`config.mk`:
```
export PLATFORM = ihp-sg13g2
export DESIGN_NAME = tone_synth
export DESIGN_NICKNAME = d
export VERILOG_FILES = /design/src/rtl/tone_synth.sv
export SDC_FILE = /design/constraint.sdc
export NUM_CORES = 1
export LEC_CHECK = 0
export BUFFER_PORTS_ARGS = -buffer_cell sg13g2_buf_2
export CORE_MARGIN = 17
export CORE_UTILIZATION = 45
export CTS_CLUSTER_DIAMETER = 30
export DETAILED_ROUTE_END_ITERATION = 6
export PLACE_DENSITY = 0.61
export SLEW_MARGIN = 20
export SYNTH_ARGS = -nofsm -noshare
export SYNTH_HDL_FRONTEND = slang
export SYNTH_SLANG_ARGS = --single-unit
```
`constraint.sdc`:
```
create_clock -name clk -period 4.96 [get_ports clk]
set_input_delay 0.248 -clock clk [delete_from_list [all_inputs] [get_ports clk]]
set_output_delay 0.248 -clock clk [all_outputs]
set_load 0.02 [all_outputs]
```
`src/rtl/tone_synth.sv`:
```
// tone_synth
//   Square-wave tone generator with an attack/release envelope. It streams
//   24-bit stereo samples into the audio codec write FIFO. One accepted write
//   is one sample period, and the codec is fed zeros while no tone plays.
//
//   Build option: define TONE_RAMP_EN for linear attack/release ramps of
//   RAMP_STEP per sample. Without it, the envelope jumps between 0 and
//   AMPLITUDE in a single write.
module tone_synth #(
    parameter int SAMPLE_RATE = 48000,
    parameter int AMPLITUDE   = 1000000,
    parameter int RAMP_STEP   = 4096
) (
    input  logic        clk,
    input  logic        reset,
    input  logic        enable,
    input  logic [19:0] freq,
    input  logic        write_ready,
    output logic        write,
    output logic [23:0] writedata_left,
    output logic [23:0] writedata_right,
    output logic        busy
);

    typedef enum logic [1:0] {
        ST_IDLE    = 2'd0,
        ST_ATTACK  = 2'd1,
        ST_SUSTAIN = 2'd2,
        ST_RELEASE = 2'd3
    } env_state_t;

    localparam logic [21:0] RATE_W = 22'(SAMPLE_RATE);
    localparam logic [31:0] AMP_W  = 32'(AMPLITUDE);
    localparam logic [23:0] AMP_24 = 24'(AMPLITUDE);
`ifdef TONE_RAMP_EN
    localparam logic [31:0] STEP_W = 32'(RAMP_STEP);
`else
    // Any step of at least the full amplitude turns each ramp into a single write.
    localparam logic [31:0] STEP_W = (RAMP_STEP > AMPLITUDE) ? 32'(RAMP_STEP) : 32'(AMPLITUDE);
`endif

    // Envelope step up, saturating at the peak amplitude.
    function automatic logic [23:0] ramp_up(input logic [23:0] a);
        logic [31:0] sum_v;
        sum_v = {8'd0, a} + STEP_W;
        if (sum_v >= AMP_W) begin
            return AMP_24;
        end else begin
            return sum_v[23:0];
        end
    endfunction

    // Envelope step down, saturating at zero.
    function automatic logic [23:0] ramp_down(input logic [23:0] a);
        logic [31:0] dif_v;
        if ({8'd0, a} <= STEP_W) begin
            return 24'd0;
        end else begin
            dif_v = {8'd0, a} - STEP_W;
            return dif_v[23:0];
        end
    endfunction

    // Square-wave sample: +amp on the high half, -amp on the low half.
    function automatic logic [23:0] make_sample(input logic [23:0] a, input logic p, input logic silent);
        if (silent) begin
            return 24'd0;
        end else if (p) begin
            return a;
        end else begin
            return 24'd0 - a;
        end
    endfunction

    env_state_t  state_r, state_s;
    logic [23:0] amp_r, amp_s;
    logic [20:0] acc_r, acc_s;
    logic        pol_r, pol_s;
    logic        write_r;
    logic [23:0] data_r, data_s;
    logic        busy_r;
    logic [21:0] step2_s, nxt_s;
    logic        mute_s;
    logic [23:0] up_s, down_s;

    // Next oscillator, envelope and sample values for the write being accepted.
    always_comb begin
        state_s = state_r;
        amp_s   = amp_r;
        acc_s   = acc_r;
        pol_s   = pol_r;
        step2_s = {1'b0, freq, 1'b0};
        nxt_s   = {1'b0, acc_r} + step2_s;
        mute_s  = (freq == 20'd0) || (step2_s >= RATE_W);
        up_s    = ramp_up(amp_r);
        down_s  = ramp_down(amp_r);

        // Phase accumulator; a muted frequency freezes the phase.
        if (mute_s) begin
            acc_s = acc_r;
            pol_s = pol_r;
        end else if (nxt_s >= RATE_W) begin
            acc_s = 21'(nxt_s - RATE_W);
            pol_s = ~pol_r;
        end else begin
            acc_s = nxt_s[20:0];
            pol_s = pol_r;
        end

        // Envelope; an enable change wins over reaching the peak or zero.
        case (state_r)
            ST_IDLE: begin
                if (enable) begin
                    state_s = ST_ATTACK;
                    amp_s   = ramp_up(24'd0);
                    acc_s   = 21'd0;
                    pol_s   = 1'b0;
                end else begin
                    state_s = ST_IDLE;
                    amp_s   = 24'd0;
                end
            end
            ST_ATTACK: begin
                if (!enable) begin
                    state_s = ST_RELEASE;
                end else begin
                    amp_s = up_s;
                    if (up_s == AMP_24) begin
                        state_s = ST_SUSTAIN;
                    end else begin
                        state_s = ST_ATTACK;
                    end
                end
            end
            ST_SUSTAIN: begin
                amp_s = AMP_24;
                if (!enable) begin
                    state_s = ST_RELEASE;
                end else begin
                    state_s = ST_SUSTAIN;
                end
            end
            ST_RELEASE: begin
                if (enable) begin
                    state_s = ST_ATTACK;
                end else begin
                    amp_s = down_s;
                    if (down_s == 24'd0) begin
                        state_s = ST_IDLE;
                    end else begin
                        state_s = ST_RELEASE;
                    end
                end
            end
            default: begin
                state_s = ST_IDLE;
                amp_s   = 24'd0;
            end
        endcase

        data_s = make_sample(amp_s, pol_s, mute_s || (state_s == ST_IDLE));
    end

    // Write strobe: at most one write every other cycle while the FIFO has room.
    always_ff @(posedge clk or posedge reset) begin
        if (reset) begin
            write_r <= 1'b0;
        end else begin
            write_r <= write_ready & ~write_r;
        end
    end

    // Envelope, oscillator and output sample advance only on accepted writes.
    always_ff @(posedge clk or posedge reset) begin
        if (reset) begin
            state_r <= ST_IDLE;
            amp_r   <= 24'd0;
            acc_r   <= 21'd0;
            pol_r   <= 1'b0;
            data_r  <= 24'd0;
            busy_r  <= 1'b0;
        end else if (write_r) begin
            state_r <= state_s;
            amp_r   <= amp_s;
            acc_r   <= acc_s;
            pol_r   <= pol_s;
            data_r  <= data_s;
            busy_r  <= (state_s != ST_IDLE);
        end
    end

    assign write           = write_r;
    assign writedata_left  = data_r;
    assign writedata_right = data_r;
    assign busy            = busy_r;

endmodule

```
`ihp-sg13g2_excerpts/config.mk`:
```
# From ihp-sg13g2/config.mk (excerpt)
# A value set with ?= is a default, which the design's own settings replace.
export DONT_USE_CELLS += \
sg13g2_lgcp_1 \
sg13g2_sighold \
sg13g2_slgcp_1 \
sg13g2_dfrbp_2
export IO_PLACER_V ?= Metal2
export IO_PLACER_H ?= Metal3
export MIN_ROUTING_LAYER    ?= Metal2
export MAX_ROUTING_LAYER    ?= Metal5
```
`ihp-sg13g2_excerpts/tech.lef`:
```
# From ihp-sg13g2/lef/sg13g2_tech.lef (excerpt)
LAYER Metal1
  TYPE ROUTING ;
  DIRECTION HORIZONTAL ;
  PITCH 0.42 ;
  WIDTH 0.16 ;
END Metal1
LAYER Metal2
  TYPE ROUTING ;
  DIRECTION VERTICAL ;
  PITCH 0.48 ;
  WIDTH 0.20 ;
END Metal2
LAYER Metal3
  TYPE ROUTING ;
  DIRECTION HORIZONTAL ;
  PITCH 0.42 ;
  WIDTH 0.20 ;
END Metal3
LAYER Metal4
  TYPE ROUTING ;
  DIRECTION VERTICAL ;
  PITCH 0.48 ;
  WIDTH 0.20 ;
END Metal4
LAYER Metal5
  TYPE ROUTING ;
  DIRECTION HORIZONTAL ;
  PITCH 0.42 ;
  WIDTH 0.20 ;
END Metal5
# From ihp-sg13g2/lef/sg13g2_stdcell.lef (excerpt)
SITE CoreSite
  CLASS CORE ;
  SIZE 0.48 BY 3.78 ;
END CoreSite
```
`ihp-sg13g2_excerpts/setRC.tcl`:
```
# From ihp-sg13g2/setRC.tcl (excerpt)
# kohm/um and pF/um, for estimates until the routed wires are extracted.
set_layer_rc -layer Metal2 -resistance 2.53519E-03 -capacitance 1.69121E-04
set_layer_rc -layer Metal3 -resistance 1.54329E-03 -capacitance 1.82832E-04
set_layer_rc -layer Metal4 -resistance 6.31424E-04 -capacitance 1.66454E-04
set_layer_rc -layer Metal5 -resistance 6.84051E-04 -capacitance 8.57431E-05
set_wire_rc -signal -resistance 2.07259E-03 -capacitance 1.73072E-04
set_wire_rc -clock -resistance 2.48603E-03 -capacitance 1.44812E-04
```
`ihp-sg13g2_excerpts/cells.lib`:
```
/* An excerpt, not the whole library; the values are those that the flow read. Cells: for some kinds
   of gate, the type with the most instances after synthesis of run 1. It also covers part of the
   worst setup path after synthesis of run 1. Some of that path's arcs have their delay table, with
   only the index points near the path's slews and loads. Of an arc's conditions, only those that
   set its delay on the path are kept. Further tables are examples, with their first few index
   points only. Everything else is left out. */
/* ihp-sg13g2/lib/sg13g2_stdcell_typ_1p20V_25C.lib */
library (sg13g2_stdcell_typ_1p20V_25C) {
  delay_model : table_lookup;
  capacitive_load_unit (1,pf);
  leakage_power_unit : "1pW";
  time_unit : "1ns";
  voltage_unit : "1V";
  nom_temperature : 25;
  nom_voltage : 1.2;
  operating_conditions (sg13g2_stdcell_typ_1p20V_25C) {
    process : 1;
    temperature : 25;
    voltage : 1.2;
  }
  power_lut_template (POWER_7x7ds1) {
    variable_1 : input_transition_time;
    variable_2 : total_output_net_capacitance;
  }
  lu_table_template (TIMING_DELAY_7x7ds1) {
    variable_1 : input_net_transition;
    variable_2 : total_output_net_capacitance;
  }
  cell (sg13g2_a221oi_1) {
    area : 14.5152;
    pin (Y) {
      direction : "output";
      function : "!((A1*A2)+(B1*B2)+C1)";
      timing () {
        related_pin : "A1";
        timing_sense : negative_unate;
        timing_type : combinational;
        when : "(A2 * !B1 * !B2 * !C1)";
        cell_fall (TIMING_DELAY_7x7ds1) {
          index_1 ("0.0186, 0.0966");
          index_2 ("0.001, 0.0234, 0.039");
          values ( \
            "0.0513112, 0.151401, 0.216943", \
            "0.0874307, 0.193523, 0.25923" \
          );
        }
      }
    }
    pin (A1) {
      direction : "input";
      capacitance : 0.00296655;
      rise_capacitance : 0.00294125;
      fall_capacitance : 0.00299185;
    }
    pin (A2) {
      direction : "input";
      capacitance : 0.00300247;
      rise_capacitance : 0.00305076;
      fall_capacitance : 0.00295419;
    }
    pin (B1) {
      direction : "input";
      capacitance : 0.00292453;
      rise_capacitance : 0.00291621;
      fall_capacitance : 0.00293285;
    }
    pin (B2) {
      direction : "input";
      capacitance : 0.00302059;
      rise_capacitance : 0.00308525;
      fall_capacitance : 0.00295594;
    }
    pin (C1) {
      direction : "input";
      capacitance : 0.0028559;
      rise_capacitance : 0.00293337;
      fall_capacitance : 0.00277843;
    }
  }
  cell (sg13g2_buf_1) {
    area : 7.2576;
    cell_leakage_power : 110.317;
    pin (X) {
      direction : "output";
      function : "A";
    }
    pin (A) {
      direction : "input";
      capacitance : 0.00226339;
      rise_capacitance : 0.00229273;
      fall_capacitance : 0.00223405;
    }
  }
  cell (sg13g2_buf_4) {
    area : 14.5152;
    pin (X) {
      direction : "output";
      function : "A";
      timing () {
        related_pin : "A";
        timing_sense : positive_unate;
        timing_type : combinational;
        cell_rise (TIMING_DELAY_7x7ds1) {
          index_1 ("0.0186, 0.0966");
          index_2 ("0.001, 0.0936, 0.156");
          values ( \
            "0.0708627, 0.146472, 0.190494", \
            "0.112562, 0.189354, 0.233147" \
          );
        }
      }
    }
    pin (A) {
      direction : "input";
      capacitance : 0.00370215;
      rise_capacitance : 0.0038592;
      fall_capacitance : 0.00354511;
    }
  }
  cell (sg13g2_nand2_1) {
    area : 7.2576;
    cell_leakage_power : 81.2456;
    pin (Y) {
      direction : "output";
      function : "!(A*B)";
    }
    pin (A) {
      direction : "input";
      capacitance : 0.00288593;
      rise_capacitance : 0.00292764;
      fall_capacitance : 0.00284422;
    }
    pin (B) {
      direction : "input";
      capacitance : 0.00297812;
      rise_capacitance : 0.00309603;
      fall_capacitance : 0.0028602;
    }
  }
  cell (sg13g2_nor2_1) {
    area : 7.2576;
    cell_leakage_power : 82.9235;
    pin (Y) {
      direction : "output";
      function : "!(A+B)";
    }
    pin (A) {
      direction : "input";
      capacitance : 0.00304068;
      rise_capacitance : 0.00301218;
      fall_capacitance : 0.00306918;
    }
    pin (B) {
      direction : "input";
      capacitance : 0.00291906;
      rise_capacitance : 0.00299277;
      fall_capacitance : 0.00284534;
    }
  }
  cell (sg13g2_nor3_2) {
    area : 16.3296;
    pin (Y) {
      direction : "output";
      function : "!(A+B+C)";
      timing () {
        related_pin : "A";
        timing_sense : negative_unate;
        timing_type : combinational;
        cell_rise (TIMING_DELAY_7x7ds1) {
          index_1 ("0.0186, 0.0966, 0.174");
          index_2 ("0.001, 0.0468");
          values ( \
            "0.0698204, 0.274513", \
            "0.0948904, 0.301871", \
            "0.109775, 0.323608" \
          );
        }
      }
    }
    pin (A) {
      direction : "input";
      capacitance : 0.00575969;
      rise_capacitance : 0.00569391;
      fall_capacitance : 0.00582547;
    }
    pin (B) {
      direction : "input";
      capacitance : 0.0057518;
      rise_capacitance : 0.00575015;
      fall_capacitance : 0.00575344;
    }
    pin (C) {
      direction : "input";
      capacitance : 0.00557185;
      rise_capacitance : 0.00574315;
      fall_capacitance : 0.00540054;
    }
  }
  cell (sg13g2_o21ai_1) {
    area : 9.072;
    cell_leakage_power : 126.64;
    pin (Y) {
      direction : "output";
      function : "!((A1+A2)*B1)";
      internal_power () {
        related_pin : "B1";
        rise_power (POWER_7x7ds1) {
          index_1 ("0.0186, 0.0966, 0.174");
          index_2 ("0.001, 0.0234, 0.039");
          values ( \
            "0.00172614, 0.00224959, 0.00224182", \
            "0.00156982, 0.00200902, 0.00204874", \
            "0.00172095, 0.00186158, 0.00200056" \
          );
        }
      }
    }
    pin (A1) {
      direction : "input";
      capacitance : 0.00337155;
      rise_capacitance : 0.00346418;
      fall_capacitance : 0.00327892;
    }
    pin (A2) {
      direction : "input";
      capacitance : 0.0033406;
      rise_capacitance : 0.00352754;
      fall_capacitance : 0.00315366;
    }
    pin (B1) {
      direction : "input";
      capacitance : 0.00320963;
      rise_capacitance : 0.00329962;
      fall_capacitance : 0.00311964;
    }
  }
  cell (sg13g2_or4_1) {
    area : 14.5152;
    pin (X) {
      direction : "output";
      function : "(A+B+C+D)";
      timing () {
        related_pin : "D";
        timing_sense : positive_unate;
        timing_type : combinational;
        cell_rise (TIMING_DELAY_7x7ds1) {
          index_1 ("0.0186, 0.0966, 0.174");
          index_2 ("0.001, 0.0234");
          values ( \
            "0.0574762, 0.123888", \
            "0.0945454, 0.161884", \
            "0.11793, 0.186683" \
          );
        }
      }
    }
    pin (A) {
      direction : "input";
      capacitance : 0.00258785;
      rise_capacitance : 0.00260102;
      fall_capacitance : 0.00257468;
    }
    pin (B) {
      direction : "input";
      capacitance : 0.00249715;
      rise_capacitance : 0.00253225;
      fall_capacitance : 0.00246206;
    }
    pin (C) {
      direction : "input";
      capacitance : 0.00246439;
      rise_capacitance : 0.00251537;
      fall_capacitance : 0.00241342;
    }
    pin (D) {
      direction : "input";
      capacitance : 0.00238229;
      rise_capacitance : 0.00248657;
      fall_capacitance : 0.00227801;
    }
  }
}
```
Cells and area after synthesis of run 1, for the excerpt's cell types
Cells by type: nand2_1 (count 100, total area 725.8 um2); o21ai_1 (count 86, total area 780.2 um2); buf_1 (count 78, total area 566.1 um2); nor2_1 (count 75, total area 544.3 um2); a221oi_1 (count 21, total area 304.8 um2); or4_1 (count 13, total area 188.7 um2); buf_4 (count 12, total area 174.2 um2); nor3_2 (count 1, total area 16.3 um2); types not in the excerpt (32) (count 542, total area 8668.4 um2); total (count 928, total area 11968.8 um2).

Worst setup path after synthesis of run 1, arc by arc
OpenSTA, ideal clock, no wires.

Path kind: input-to-reg. Arrival at the input port: 0.2480 ns.

Arcs: buf_2 (timing arc A -> X, transitions fall -> fall, input transition 0.0000 ns, load 0.0196 pF, cell delay 0.0772 ns); or2_1 (timing arc A -> X, transitions fall -> fall, input transition 0.0421 ns, load 0.0084 pF, cell delay 0.1231 ns); buf_8 (timing arc A -> X, transitions fall -> fall, input transition 0.0439 ns, load 0.0113 pF, cell delay 0.0787 ns); and2_1 (timing arc B -> X, transitions fall -> fall, input transition 0.0208 ns, load 0.0036 pF, cell delay 0.0689 ns); buf_4 (timing arc A -> X, transitions fall -> fall, input transition 0.0228 ns, load 0.0143 pF, cell delay 0.0737 ns); a221oi_1 (timing arc B2 -> Y, transitions fall -> rise, input transition 0.0262 ns, load 0.0025 pF, cell delay 0.1234 ns); or4_1 (timing arc D -> X, transitions rise -> rise, input transition 0.1013 ns, load 0.0039 pF, cell delay 0.1046 ns); buf_4 (timing arc A -> X, transitions rise -> rise, input transition 0.0300 ns, load 0.0119 pF, cell delay 0.0859 ns); a221oi_1 (timing arc A1 -> Y, transitions rise -> fall, input transition 0.0300 ns, load 0.0058 pF, cell delay 0.0783 ns); nor3_2 (timing arc A -> Y, transitions fall -> rise, input transition 0.0882 ns, load 0.0144 pF, cell delay 0.1526 ns); a221oi_1 (timing arc B1 -> Y, transitions rise -> fall, input transition 0.1299 ns, load 0.0036 pF, cell delay 0.0987 ns); buf_4 (timing arc A -> X, transitions fall -> fall, input transition 0.0783 ns, load 0.0251 pF, cell delay 0.1080 ns); nor4_2 (timing arc A -> Y, transitions fall -> rise, input transition 0.0357 ns, load 0.0214 pF, cell delay 0.2394 ns); nand2_2 (timing arc B -> Y, transitions rise -> fall, input transition 0.2422 ns, load 0.0276 pF, cell delay 0.1632 ns); mux2_2 (timing arc S -> X, transitions fall -> fall, input transition 0.1168 ns, load 0.0078 pF, cell delay 0.1789 ns); and4_1 (timing arc C -> X, transitions fall -> fall, input transition 0.0443 ns, load 0.0026 pF, cell delay 0.0899 ns); or4_1 (timing arc A -> X, transitions fall -> fall, input transition 0.0235 ns, load 0.0014 pF, cell delay 0.1896 ns).

Arrival: 2.2821 ns. Required time: 4.8361 ns. Path slack: 2.5540 ns.

==> results of run 1 <==
cells in the final DEF (no fill, tap or decap), drive strengths merged, types with 21 or more instances in the layout:
cell type / instances
nor2: 78
and2: 38
xnor2: 21
a21o: 32
dfrbpq: 73
o21ai: 86
buf: 146
nor3: 28
a221oi: 21
nand2: 103
nand3: 50
a21oi: 73
inv: 43
layout make-up:
| class | instances | area (um^2) | share of cell area (%) |
|---|---|---|---|
| Inverter | 36 | 198 | 1.57 |
| Sequential cell | 73 | 3580 | 28.4 |
| Timing Repair Buffer | 129 | 1070 | 8.49 |
| Multi-Input combinational cell | 701 | 6960 | 55.3 |
| Clock buffer | 17 | 749 | 5.95 |
| Clock inverter | 7 | 38.1 | 0.303 |
power groups by stage:
stage | clock [mW] | sequential [mW] | combinational [mW]
5_1_grt | 0.728 | 1.13 | 1.32
4_1_cts | 0.704 | 1.11 | 1.17
2_1_floorplan | 0 | 1.05 | 1.04
3_3_place_gp | 0 | 1.12 | 1.16
6_report | 0.691 | 1.11 | 1.18
3_5_place_dp | 0 | 1.11 | 1.16
sequential cells by signal, indices dropped and copies added, names as in the netlist:
| signal | cells |
|---|---|
| amp_r | 24 |
| writedata_left | 24 |
| acc_r | 20 |
| state_r | 2 |
| busy | 1 |
| pol_r | 1 |
| write | 1 |
cell families (layout without fill, tap and decap cells):
group | after synthesis | in the layout
multiplexers | 7 | 7
AO/OA/AOI/OAI | 232 | 232
buffers and inverters | 154 | 189
XOR/XNOR | 39 | 39
AND/OR/NAND/NOR | 423 | 423
flip-flops | 73 | 73
layer usage:
layer   track usage (%)  share of wire (%)
Metal3             14.8                 46
Metal2             20.4                 51
Metal5                0                  0
Metal4            0.114                2.5
path summary, 6_finish.rpt:
path                                                      end            startpoint  slack [ns]  cells after the start
min in group asynchronous       writedata_left[2]$_DFFE_PP0P_                 reset        0.24                      2
worst min register to register           amp_r[5]$_DFFE_PP0P_  amp_r[5]$_DFFE_PP0P_        0.30                      1
worst max register to register  writedata_left[9]$_DFFE_PP0P_  acc_r[1]$_DFFE_PP0P_        1.94                     14
max in group asynchronous                acc_r[4]$_DFFE_PP0P_                 reset        3.75                      6
worst max-delay path            writedata_left[9]$_DFFE_PP0P_  acc_r[1]$_DFFE_PP0P_        1.94                     14
worst min-delay path                          write$_DFF_PP0_           write_ready        0.14                      2
critical path, cell delays in order (launching register included):
cell	delay, ns
dfrbpq_1	0.20
a22oi_1	0.11
o21ai_1	0.31
a221oi_1	0.17
or4_1	0.29
a22oi_1	0.22
xnor2_1	0.17
a221oi_1	0.16
a221oi_1	0.31
a21o_1	0.21
and3_1	0.22
buf_1	0.15
buf_1	0.19
or4_1	0.14
nand3_1	0.07
==> impl_metrics.toml, run 1 <==
[logic_synthesis]
postSynthRegisterBits = 73
postSynthAreaPerCell_um2 = 12.9
share_of_the_synthesized_area_in_the_top_cell_type_pct = 29.9
synth_compound_gate_area_share_pct = 19.9
post_synthesis_sequential_area_ratio_pct = 29.9
synthTopCellsByArea = "dfrbpq_1, o21ai_1, nand2_1, a21oi_1, buf_1"
synth.area.mux_share_pct = 1.08
yosys.area_share.xor_xnor_pct = 4.73
ys_top_cells_by_count = "nand2_1, o21ai_1, buf_1, nor2_1, dfrbpq_1"
main_combinational_cell_family_by_area_after_synthesis = "simple AND/OR/NAND/NOR gates"
ys_types = 40
synthesis.nets = 952
synth_area_um2 = 12000
yosysWarningCount = 1
post-synth-top-count-cell = "nand2_1"
post_synth_inst_count = 928
post_synth_and_or_nand_nor_area_fraction_pct = 32.5
synth_top_flop_cell = "dfrbpq_1"
synth_top_cell_by_area = "dfrbpq_1"

[detailed_routing]
routed-wl-metal4_um = 633
firstDrtPassIters = 5
antenna_left = 0
route.detailed.wl_per_inst_um = 25.9
route.vias.total = 6429
detail_route.vias_per_cell = 6.68
detailroute.wirelength.metal3_um = 11500
wl_um = 25000
metal2Wirelength_um = 12800
detailedRoute.firstIterationViolations = 352
drc = 0

[placed_design]
placement.cell_area_um2 = 11800
globalplace.congestion = 0.471
place.port_buffers = 73
dp_cells = 939
place.detailed.hpwl_um = 19700
pre_cts_ws_ns = 1.80

[pwr]
leakagePower_nw = 883
p_sw_share_pct = 35.8
netSwitchingPower_mw = 1.07
total_power_mw = 2.98
power_density_nw_per_um2 = 237
relative_contribution_of_sequential_cells_to_total_power_pct = 37.2
peak_vdd_ir_v = 0.00445
p_clk_share_pct = 23.2
internal_power_mw = 1.91
pwr-share-comb_pct = 39.6

[worst_setup_path]
end_kind = "flip-flop"
required_time_of_the_critical_path_ns = 5.14
worstPathMaxFanout = 8
worstPathArrival_ns = 3.20
start_kind = "flip-flop"
criticalPathCategory = "flip-flop to flip-flop"

[clocking]
clk-insertion-delay-late_ns = 0.30
cts.sink_count = 73
cts-htree-levels = 4
cts_root_buffer = "buf_8"
cts.repair.resized = 0
cts_post_setup_buffers_inserted = 0
cts_buffers = 17
tritoncts = "done"
postCtsHoldBufs = 0
clkTransAtPathRegs_ns = 0.03
clock_path_buffers = 2

[cells_and_area]
stdcell_count = 963
core_util_final_pct = 48.7
num-fill-cells = 1588
antennaDiodeCount = 0
fin_area_um2 = 12600
final_net_count = 982
flow.area_growth_from_synthesis_pct = 5.20
post_route_cells_drive_above_1_share_pct = 11.2

[floorplanning]
die_w_um = 197
row_count = 42
die_h_um = 197
well_tap_count = 0
io-pin-count = 74
core_um2 = 25800
initial_core_util_pct = 46.3
die_area_um2 = 38800

[timing]
unrepaired_setup_endpoints_after_global_routing = "no"
holdWs_ns = 0.138
total_of_endpoints_with_negative_setup_slack_in_the_final_report = 0
timing_worst_slew_pin_value_ns = 0.510
final_max_slew_viol_count = 0
fanout_violations = 1
achievable-frequency_mhz = 331
final.setup_skew_ns = 0.0149
fin_crit_ns = 3.02
final_critical_path_setup_slack_ns = 1.94
final-hold-violation-count = 0
fin_crit_sh_pct = 60.9
timing.slew.headroom_pct = 79.7
timing.setup.tns_ns = 0

[outcome]
violations = "fanout limit"
run_status = "finished, violations left"

[global_route]
number_of_global_route_vias_before_repair = 6448
grt_antenna_before_repair = 0
grt_first_pass_wirelength_um = 40100
track_usage_pct = 8.68
grt_overflow = 0
grt_start_max_net_pins = 17

[job]
max-cap-violations = 0

[min_path]
worst_hold_path_type = "input pin to flip-flop"
(Power assumes the default switching activity.)
==> inputs of run 2 (changes only) <==
--- a/config.mk
+++ b/config.mk
@@ -10,7 +10,7 @@
 export CORE_UTILIZATION = 45
 export CTS_CLUSTER_DIAMETER = 30
 export DETAILED_ROUTE_END_ITERATION = 6
-export PLACE_DENSITY = 0.61
+export PLACE_DENSITY = 0.63
 export SLEW_MARGIN = 20
 export SYNTH_ARGS = -nofsm -noshare
 export SYNTH_HDL_FRONTEND = slang
==> constraint.sdc (replaced) <==
create_clock -name clk -period 2.5 [get_ports clk]
set_input_delay 0.125 -clock clk [delete_from_list [all_inputs] [get_ports clk]]
set_output_delay 0.125 -clock clk [all_outputs]
set_load 0.02 [all_outputs]
==> run 2 against run 1 <==
Compared with the run above:
- the flow still finishes with violations (fanout limit)
- via count increased by 4.0%
- power increased by 110%
- fmax increased by 27%
- sequential power increased by 97%
- utilization increased by 2.6 points
- register-to-register slack got worse by 1.8 ns
- largest cell class unchanged
- largest power group unchanged
- highest routed layer unchanged
==> impl_metrics.toml, run 2 (synthesis results as in run 1) <==
[clocking]
tritoncts = "done"
cts-htree-levels = 4
cts.sink_count = 73
clkTransAtPathRegs_ns = 0.03
clock_path_buffers = 2
clk-insertion-delay-late_ns = 0.31
cts_root_buffer = "buf_8"
cts_buffers = 17

[detailed_routing]
routed-wl-metal4_um = 636
detailroute.wirelength.metal3_um = 11700
route.vias.total = 6685
antenna_left = 0
detail_route.vias_per_cell = 6.42
drc = 0
detailedRoute.firstIterationViolations = 411
wl_um = 25700
route.detailed.wl_per_inst_um = 24.6
metal2Wirelength_um = 13400
firstDrtPassIters = 5

[worst_setup_path]
critical_path_buf_inv_count = 3
end_kind = "flip-flop"
cp_common_cell = "a221oi_1"
worstPathMaxFanout = 7
criticalPathCategory = "flip-flop to flip-flop"
timing.critical_path.slowest_cell_delay_ns = 0.26
worstPathArrival_ns = 2.56
critical_path_cell_count = 15
timing.critical_path.cells = "a22oi_1 > o21ai_1 > buf_2 > a221oi_1 > or4_1 > a22oi_1 > xnor2_1 > a221oi_1 > a221oi_1 > buf_2 > a21o_1 > and3_2 > buf_1 > or4_1 > nand3_1"
start_kind = "flip-flop"
reg2regPathDepth = 15
required_time_of_the_critical_path_ns = 2.69
critPathTopFamily = "compound AO/OA/AOI/OAI gates"
crit_slowest_cell = "or4_1"

[cells_and_area]
mostFrequentLayoutCell = "buf_1"
post_route_cells_drive_above_1_share_pct = 13.1
multi_input_comb_area_um2 = 6990
antennaDiodeCount = 0
num-fill-cells = 1591
layout.cells.most_common_list = "buf_1, nand2_1, buf_2"
sequential_cell_area_um2 = 3590
stdcell_count = 1042
core_util_final_pct = 51.3
fin_area_um2 = 13300
final_net_count = 1061
flow.area_growth_from_synthesis_pct = 10.8

[pwr]
pwr-share-comb_pct = 42.1
power_density_nw_per_um2 = 465
leakagePower_nw = 844
internal_power_mw = 3.97
relative_contribution_of_sequential_cells_to_total_power_pct = 35.5
peak_vdd_ir_v = 0.0118
total_power_mw = 6.17
p_clk_share_pct = 22.4
netSwitchingPower_mw = 2.19
p_sw_share_pct = 35.6

[outcome]
violations = "fanout limit"
run_status = "finished, violations left"

[timing]
timing_worst_slew_pin_value_ns = 0.519
timing.slew.headroom_pct = 79.3
fin_crit_sh_pct = 95.0
fin_crit_ns = 2.37
final-hold-violation-count = 0
achievable-frequency_mhz = 421
holdWs_ns = 0.0577
final_max_slew_viol_count = 0
timing.setup.tns_ns = 0
final.setup_skew_ns = 0.0256
final_critical_path_setup_slack_ns = 0.126
total_of_endpoints_with_negative_setup_slack_in_the_final_report = 0
fanout_violations = 1

[placed_design]
place.port_buffers = 73
globalplace.congestion = 0.469
place.detailed.hpwl_um = 20400
pre_cts_ws_ns = -0.0293
dp_cells = 1000
placement.cell_area_um2 = 12300

[global_route]
grt_first_pass_wirelength_um = 40800
grt_start_max_net_pins = 17
grt_overflow = 0
number_of_global_route_vias_before_repair = 6568
grt_antenna_before_repair = 0
track_usage_pct = 8.86

[floorplanning]
initial_core_util_pct = 46.3
die_area_um2 = 38800
die_h_um = 197
row_count = 42
io-pin-count = 74
core_um2 = 25800
die_w_um = 197
well_tap_count = 0

[min_path]
holdPathStages = 3
worst_hold_path_type = "input pin to flip-flop"

[job]
max-cap-violations = 0
## run 2: path summary, 6_finish.rpt
path | from | to | slack, ns
min in group asynchronous | reset | amp_r[0]$_DFFE_PP0P_ | 0.14
setup reg to reg | acc_r[2]$_DFFE_PP0P_ | writedata_left[20]$_DFFE_PP0P_ | 0.13
hold reg to reg | amp_r[5]$_DFFE_PP0P_ | amp_r[5]$_DFFE_PP0P_ | 0.29
hold / removal | freq[0] | acc_r[1]$_DFFE_PP0P_ | 0.06
setup / recovery | acc_r[2]$_DFFE_PP0P_ | writedata_left[20]$_DFFE_PP0P_ | 0.13
max in group asynchronous | reset | writedata_left[6]$_DFFE_PP0P_ | 1.69
## run 2: power by group through the flow
stage	Combinational, mW	Sequential (mW)	Clock (mW)
after floorplan	2.07	2.07	0
after global placement	2.50	2.19	0
after detailed placement	2.51	2.19	0
after CTS	2.53	2.18	1.41
after global routing	2.89	2.22	1.45
final	2.60	2.19	1.38
## run 2: metal layers
metal | track usage, % | up-vias | share of wire, %
Metal1 | - | 3461 | -
Metal2 | 21.7 | 3097 | 52
Metal3 | 14.5 | 127 | 45
Metal4 | 0 | 0 | 2.5
Metal5 | 0 | - | 0
## run 2: layout make-up
cell class,count,share of cell area (%)
clock inverter,7,0.287
multi-input combinational,701,52.7
timing repair buffer,208,12.8
clock buffer,17,5.65
sequential,73,27.0
inverter,36,1.49
## run 2: worst min-delay path: stages
cell	delay, ns
buf_2	0.08
nand3_1	0.04
o21ai_1	0.06
## run 2: timing repair
action,in CTS,in global routing
hold buffers,1,0
endpoints found under the setup margin,6,32
pin swaps,2,13
endpoints found under the hold margin,1,0
setup buffers,3,14
gates cloned,0,0
gates resized for setup,0,14
